[config.mk]
export PLATFORM = ihp-sg13g2
export DESIGN_NAME = barrett_for_3881
export DESIGN_NICKNAME = d
export VERILOG_FILES = /design/src/rtl/barrett_for_3881.sv
export SDC_FILE = /design/constraint.sdc
export NUM_CORES = 1
export LEC_CHECK = 0
export BUFFER_PORTS_ARGS = -buffer_cell sg13g2_buf_2
export CAP_MARGIN = 20
export CORE_UTILIZATION = 50
export CTS_CLUSTER_SIZE = 6
export DETAILED_ROUTE_END_ITERATION = 6
export HOLD_SLACK_MARGIN = 0.12
export PLACE_DENSITY = 0.77
export SLEW_MARGIN = 20
export SYNTH_ARGS = -nofsm -noshare
export SYNTH_HDL_FRONTEND = slang
export SYNTH_SLANG_ARGS = --single-unit
[constraint.sdc]
create_clock -name clk -period 4.98 [get_ports clk]
set_input_delay 0.498 -clock clk [delete_from_list [all_inputs] [get_ports clk]]
set_output_delay 0.498 -clock clk [all_outputs]
set_load 0.02 [all_outputs]
[src/rtl/barrett_for_3881.sv]
// barrett_for_3881 -- fixed-modulus Barrett reducer, dout_r = din_a mod 3881.
// Accepts one 23-bit operand per clock and returns the canonical residue in [0, 3880].
// Build option: define BARRETT_3881_PIPE_EN to get three register stages (latency 3).
// Without it, the datapath is one register deep (latency 1).
// Arithmetic results are identical in both builds.
module barrett_for_3881 (
  input  logic        clk,
  input  logic        rst_n,
  input  logic        in_valid,
  input  logic [22:0] din_a,
  output logic        out_valid,
  output logic [11:0] dout_r
);

  localparam logic [35:0] MU      = 36'd4322;
  localparam int          SHIFT   = 24;
  localparam logic [22:0] MODQ    = 23'd3881;
  localparam logic [13:0] ONE_Q   = 14'd3881;
  localparam logic [13:0] TWO_Q   = 14'd7762;

  logic [35:0] prodEst;
  logic [11:0] qeEst;
  logic [22:0] subA;
  logic [11:0] subQe;
  logic [22:0] qProd;
  logic [13:0] rSub;
  logic [13:0] corrR;
  logic        corrV;
  logic [13:0] corrVal;
  logic [11:0] dout_d;
  logic [11:0] dout_q;
  logic        outValid_q;

  // Estimate the quotient: qe = floor(din_a * mu / 2^24), at most 2161.
  always_comb begin
    prodEst = {13'd0, din_a} * MU;
    qeEst   = 12'(prodEst >> SHIFT);
  end

`ifdef BARRETT_3881_PIPE_EN
  logic [22:0] a1_q;
  logic [11:0] qe1_q;
  logic        v1_q;
  logic [13:0] r2_q;
  logic        v2_q;

  // Registers after the estimate and subtract stages; data loads every cycle.
  always_ff @(posedge clk or negedge rst_n) begin
    if (!rst_n) begin
      a1_q  <= '0;
      qe1_q <= '0;
      v1_q  <= 1'b0;
      r2_q  <= '0;
      v2_q  <= 1'b0;
    end else begin
      a1_q  <= din_a;
      qe1_q <= qeEst;
      v1_q  <= in_valid;
      r2_q  <= rSub;
      v2_q  <= v1_q;
    end
  end

  assign subA  = a1_q;
  assign subQe = qe1_q;
  assign corrR = r2_q;
  assign corrV = v2_q;
`else
  assign subA  = din_a;
  assign subQe = qeEst;
  assign corrR = rSub;
  assign corrV = in_valid;
`endif

  // Subtract the estimated multiple; the estimate never overshoots, so r stays in [0, 3q).
  always_comb begin
    qProd = {11'd0, subQe} * MODQ;
    rSub  = 14'(subA - qProd);
  end

  // Final correction: remove zero, one or two extra copies of the modulus.
  always_comb begin
    corrVal = corrR;
    if (corrR >= TWO_Q) begin
      corrVal = corrR - TWO_Q;
    end else if (corrR >= ONE_Q) begin
      corrVal = corrR - ONE_Q;
    end
    dout_d = 12'(corrVal);
  end

  // Output register; only the valid bit carries meaning about the data.
  always_ff @(posedge clk or negedge rst_n) begin
    if (!rst_n) begin
      dout_q     <= '0;
      outValid_q <= 1'b0;
    end else begin
      dout_q     <= dout_d;
      outValid_q <= corrV;
    end
  end

  assign dout_r    = dout_q;
  assign out_valid = outValid_q;

endmodule

==> summary.md, run 1 <==
| Metric | Value |
|---|---|
| Worst Setup Path Type | input pin to flop |
| Clock Pin Slew Worst Setup and Hold Paths | about 0.03 ns |
| Post-synthesis register bit count | 13 |
| Worst endpoint required time | slightly below 5 ns |
| Clock buffer depth | 2 |
| IO Port Bufs | 38 |
| Hold-critical path depth | 1 |
| H-tree depth | 1 |
| Cell taking the most area after synthesis | xnor2_1 |
| Data arrival, critical path | between 4 and 5 ns |
| Warnings from Yosys | 1 |
| CP Max Fanout | 8 |
| Area contributors post-synth | xnor2_1 16%, o21ai_1 6.6%, a21oi_1 6.2%, nor2_1 6.0%, nand2_1 5.6% |
| Unrepaired setup endpoints after global routing | yes |
| Area growth syn-to-layout | 17.8% |
| # rows | 48 |
| Final Net Count | around 1.9k |
| I/O pin count | 39 |
| Slowest stage delay, CP | ~0.23 ns |
| Core Area | roughly 33000 sq um |
| Fin. Hold Viols | 0 |
| Largest family of logic cells by synthesized area | simple AND/OR/NAND/NOR gates |
| Critical Path Sink | dout_r[1]$_DFF_PN0_ |
| Worst setup path startpoint | din_a[16] |
| Final WL | between 40 and 50 mm |
| Period utilisation layout | 0.997 |
| CTS Buf Count | 3 |
| Multiplexer share of the synthesized area | 0.0400 |
| Hold_ws | 0.463 ns |
| First DRT Iteration DRCs | 1129 |
| Sink Count | 13 |
| Die W | between 200 and 250 um |
| Syn Area/Cell | ~11 sq um |
| Simple-gate share of the synthesized area | 0.363 |
| CTS Root Cell | buf_8 |
| Area of the mapped netlist | ~17000 sq um |
| Max Slew Vio Count | 0 |
| DP Wirelength | 31.8 mm |
| Setup crit end kind | flop |
| Initial antenna violation count | 0 |
| FMAX | slightly above 200 MHz |
| DR pass1 iterations | 5 |
| Number of tapcells | 0 |
| Vias in the first global route | between 10k and 15k |
| Number of diodes | 0 |
| Share of the synthesized area in the top cell type | 0.157 |
| Post-route ant nets | 0 |
| Max_cap viols | 0 |
| Sequential fraction of the synthesis area | 0.0378 |
| Global-route wire length before repair | a little over 60 mm |
| GR Util All Layers | 0.101 |
| Initial core utilization | 0.508 |
| Pin count of the biggest net entering global routing | 9 |
| Vias per cell | between 6 and 7 |
| Routability cong. | 0.525 |
| Outcome | completed |
| Layout cell share with drive strength beyond 1 | 0.135 |
| Yosys cell types | 38 |
| Cell count after synthesis | between 1.5k and 2k |
| Tightest Pin Transition | approximately 0.29 ns |
| Tmin final | between 4 and 5 ns |
| CTS tree | done |
| Worst Setup Start Kind | input pin |
| Die Y | 219 um |
| Total gr overflow | 0 |
| XOR/XNOR Fraction of Synth Area | 0.205 |
| Syn nets | 1582 |
| Average routed wire per standard cell | ~22 um |
| Die area | 47800 sq um |
| Compound-Gate Fraction of Synth Area | 0.224 |
| Hold_buf cts | 0 |
| Slew HR | 0.885 |
| Via Count | ~12k |
| Worst hold path class | input pin to flop |
| DRC violations left | 0 |
| Max-fanout violation count | 0 |
| Slowest CP cell | mux2_1 |
| Final setup fails | 0 |
-- per-layer routing --
metal / vias up / track usage / routed length [um]
Metal5: - / 0 / 17
Metal4: 6 / 0.00332 / 4240
Metal3: 732 / 0.148 / 16600
Metal2: 5490 / 0.264 / 20700
Metal1: 5911 / - / -
-- state kept, by name, summed over array words and instances (netlist names) --
signal     cells
out_valid      1
dout_r        12
-- cells in the mapped netlist, drive strengths merged --
| master | n |
|---|---|
| mux2 | 35 |
| a21oi | 121 |
| or4 | 8 |
| a221oi | 35 |
| a22oi | 32 |
| or3 | 18 |
| a21o | 53 |
| o21ai | 123 |
| dfrbpq | 13 |
| nand2 | 133 |
| xnor2 | 182 |
| inv | 48 |
| nand2b | 55 |
| nand4 | 30 |
| or2 | 24 |
| and4 | 7 |
| nand3 | 73 |
| nor2b | 30 |
| nor2 | 145 |
| and3 | 15 |
| xor2 | 56 |
| nor3 | 48 |
| nor4 | 27 |
| buf | 184 |
| and2 | 39 |
| mux4 | 1 |
| nand3b | 21 |
-- cells in the final DEF, fill, tap and decap left out, types with 17 or more instances in the layout --
cell / n
o21ai_1: 123
mux2_1: 34
a21oi_2: 23
buf_1: 322
or3_1: 17
buf_8: 31
a221oi_1: 35
and2_1: 39
nand4_1: 30
a22oi_1: 32
buf_2: 94
nor3_1: 40
nor2b_1: 25
nand3b_1: 21
nor2_1: 131
nand2b_1: 48
nand3_1: 73
buf_4: 24
nand2_1: 118
a21o_1: 50
a21oi_1: 98
xor2_1: 56
inv_1: 48
or2_1: 24
xnor2_1: 182
-- how the worst min path moves through the flow --
stage	startpoint	end	slack, ns
after CTS	in_valid	out_valid$_DFF_PN0_	0.46
after floorplan	in_valid	out_valid$_DFF_PN0_	0.53
after detailed placement	in_valid	out_valid$_DFF_PN0_	0.59
final	in_valid	out_valid$_DFF_PN0_	0.46
after global placement	in_valid	out_valid$_DFF_PN0_	0.59
after global routing	in_valid	out_valid$_DFF_PN0_	0.46
-- metrics by stage --
step / std cells / worst slack (ns) / util / setup TNS [ns] / area, sq um
2_1_floorplan: 1556 / 0.129 / - / 0 / 16800
3_3_place_gp: 1675 / -0.0838 / 0.524 / -0.351 / 17400
3_5_place_dp: 1676 / -0.263 / 0.524 / -2.01 / 17400
4_1_cts: 1701 / 0.00820 / 0.531 / 0 / 17600
5_1_grt: 1851 / -0.328 / 0.598 / -2.86 / 19800
6_report: 1851 / 0.0130 / 0.598 / 0 / 19800
-- critical path, delay by kind of cell --
| family | cells | cell delay, ns |
|---|---|---|
| xor gates and xnor gates | 7 | 1.09 |
| muxes | 1 | 0.23 |
| AOI/OAI and AO/OA | 11 | 1.30 |
| buffers and inverters | 7 | 0.79 |
| and+or+nand+nor | 7 | 1.04 |
-- area by class of cell --
cell class,instances,area [sq um]
multi-input combinational,1311,14400
clock buffer,3,70.8
inverter,48,263
fill,1822,13300
timing repair buffer,475,4520
clock inverter,1,5.44
sequential,13,637
-- timing repair --
action,in CTS,in global routing
endpoints found under the setup margin,9,12
pin swaps,13,174
setup buffers,21,150
gates resized for setup,2,193
-- kinds of logic after synthesis --
| kind of cell | count (synthesis) |
|---|---|
| and+or+nand+nor | 673 |
| AOI/OAI and AO/OA | 364 |
| xor gates and xnor gates | 238 |
| buffers and inverters | 232 |
| muxes | 36 |
| DFF | 13 |
Power of run 1 is not shown: default switching activity piles up to over one toggle a cycle in this logic, so the estimate is an artifact.
==> run 2: changes to the inputs <==
RECOVER_POWER = 100   (was not set)
==> run 2 against run 1 <==
Final cell count unchanged. Non-clock buffer count unchanged. Final area down 0.13%. Sequential cell count unchanged. Critical path depth unchanged. Global-route usage unchanged. Via count down 0.27%. Critical path type unchanged. Critical endpoint unchanged. Utilization down 0.077 points. First-iteration DRC count down 2.1%.
==> summary.md, run 2 (synthesized netlist as in run 1, its figures left out) <==
| Metric | Value |
|---|---|
| Max-fanout violation count | 0 (unchanged) |
| Global-route wire length before repair | 60.5 mm (unchanged) |
| Fill cell count | 1833 (was 1822) |
| Outcome | completed (unchanged) |
| Final WL | 41.5 mm (was 41.6 mm) |
| Worst Setup Start Kind | input pin (unchanged) |
| Core Area | 33200 sq um (unchanged) |
| Routability cong. | 0.525 (unchanged) |
| Fin. Hold Viols | 0 (unchanged) |
| Initial antenna violation count | 0 (unchanged) |
| Vias in the first global route | 10.2k (unchanged) |
| Unrepaired setup endpoints after global routing | yes (unchanged) |
| First DRT Iteration DRCs | 1105 (was 1129) |
| Vias per cell | 6.54 (was 6.56) |
| Most common cell after layout, fill and taps aside | buf_1 (unchanged) |
| Clock Pin Slew Worst Setup and Hold Paths | 0.03 ns (about the same) |
| Data arrival, critical path | 4.95 ns (was 4.96 ns) |
| Hold_ws | 0.463 ns (about the same) |
| DRC violations left | 0 (unchanged) |
| Final Net Count | 1878 (unchanged) |
| DP Area | 17400 sq um (unchanged) |
| CTS Buf Count | 3 (unchanged) |
| Average routed wire per standard cell | 22.4 um (was 22.5 um) |
| Die Y | 219 um (unchanged) |
| FMAX | 202 MHz (was 201 MHz) |
| Slowest CP cell | mux2_1 (unchanged) |
| Hold_buf cts | 0 (unchanged) |
| Slew HR | 0.886 (was 0.885) |
| Worst endpoint required time | 4.97 ns (about the same) |
| Fin area | 19800 sq um (about the same) |
| Pin count of the biggest net entering global routing | 9 (unchanged) |
| CTS Root Cell | buf_8 (unchanged) |
| Max_cap viols | 0 (unchanged) |
| Period utilisation layout | 0.996 (was 0.997) |
| Max Slew Vio Count | 0 (unchanged) |
| Die area | 47800 sq um (unchanged) |
| Area growth syn-to-layout | 17.7% (was 17.8%) |
| GR Util All Layers | 0.101 (unchanged) |
| Worst setup path startpoint | din_a[16] (unchanged) |
| Die W | 219 um (unchanged) |
| DP Wirelength | 31.8 mm (unchanged) |
| Clock buffer depth | 2 (unchanged) |
| Via Count | 12.1k (about the same) |
| Number of tapcells | 0 (unchanged) |
| CP Max Fanout | 8 (unchanged) |
| Tmin final | 4.96 ns (was 4.97 ns) |
| Most frequent cells in the layout | 336 x buf_1, 182 x xnor2_1, 131 x nor2_1, 123 x o21ai_1, 118 x nand2_1 (was 322 x buf_1, 182 x xnor2_1, 131 x nor2_1, 123 x o21ai_1, 118 x nand2_1) |
| IO Port Bufs | 38 (unchanged) |
| Slowest stage delay, CP | 0.23 ns (about the same) |
| Placed cell count | 1676 (unchanged) |
| DR pass1 iterations | 5 (unchanged) |
| # rows | 48 (unchanged) |
| H-tree depth | 1 (unchanged) |
| Layout cell share with drive strength beyond 1 | 0.127 (was 0.135) |
| Total gr overflow | 0 (unchanged) |
| Hold Crit Start | in_valid (unchanged) |
| Setup crit end kind | flop (unchanged) |
| Number of diodes | 0 (unchanged) |
| Post-route ant nets | 0 (unchanged) |
| Tightest Pin Transition | 0.286 ns (was 0.288 ns) |
| Worst hold path class | input pin to flop (unchanged) |
| Worst Setup Path Type | input pin to flop (unchanged) |
| Sink Count | 13 (unchanged) |
| Max reg flops | 12 (unchanged) |
| Initial core utilization | 0.508 (unchanged) |
| CTS tree | done (unchanged) |
| Final setup fails | 0 (unchanged) |
| Final Non-Filler Cells | 1851 (unchanged) |
| I/O pin count | 39 (unchanged) |
## run 2: timing repair
item / in CTS / in global routing
setup buffers: 21 / 150
resized for setup: 2 / 193
pin swaps: 13 / 174
setup endpoints to repair: 9 / 12
endpoints found under the hold margin: 0 / 0
## run 2: cell type report
| type | instances | area (sq um) | area share |
|---|---|---|---|
| Sequential cell | 13 | 637 | 0.0321 |
| Inverter | 48 | 263 | 0.0133 |
| Multi-Input combinational cell | 1311 | 14400 | 0.724 |
| Clock buffer | 3 | 70.8 | 0.00357 |
| Timing Repair Buffer | 475 | 4490 | 0.227 |
| Clock inverter | 1 | 5.44 | 0.000275 |
## run 2: final timing paths
path	end	slack, ns	cells after the start
worst max-delay path	dout_r[1]$_DFF_PN0_	0.02	33
max in group asynchronous	dout_r[10]$_DFF_PN0_	4.07	2
min in group asynchronous	out_valid$_DFF_PN0_	0.65	1
worst min-delay path	out_valid$_DFF_PN0_	0.46	1
## run 2: per-stage QoR
stage | setup WS [ns] | TNS (ns) | util
2_1_floorplan | 0.129 | 0 | -
3_3_place_gp | -0.0838 | -0.351 | 0.524
3_5_place_dp | -0.263 | -2.01 | 0.524
4_1_cts | 0.00820 | 0 | 0.531
5_1_grt | -0.328 | -2.86 | 0.597
6_report | 0.0215 | 0 | 0.597
## run 2: worst max-delay path: cells and delay by family
kind	cells	cell delay, ns
AOI/OAI and AO/OA	11	1.30
xor gates and xnor gates	7	1.10
buffers and inverters	7	0.79
muxes	1	0.23
and+or+nand+nor	7	1.03
## run 2: metal layers
metal / part of all wire / vias to the layer above / routed length, um / GRT usage
Metal4: 0.10 / 4 / 4200 / 0.00332
Metal5: 0.00034 / - / 14 / 0
Metal1: - / 5911 / - / -
Metal3: 0.40 / 690 / 16700 / 0.148
Metal2: 0.50 / 5501 / 20700 / 0.264
Power of run 2 is left out for the same reason.
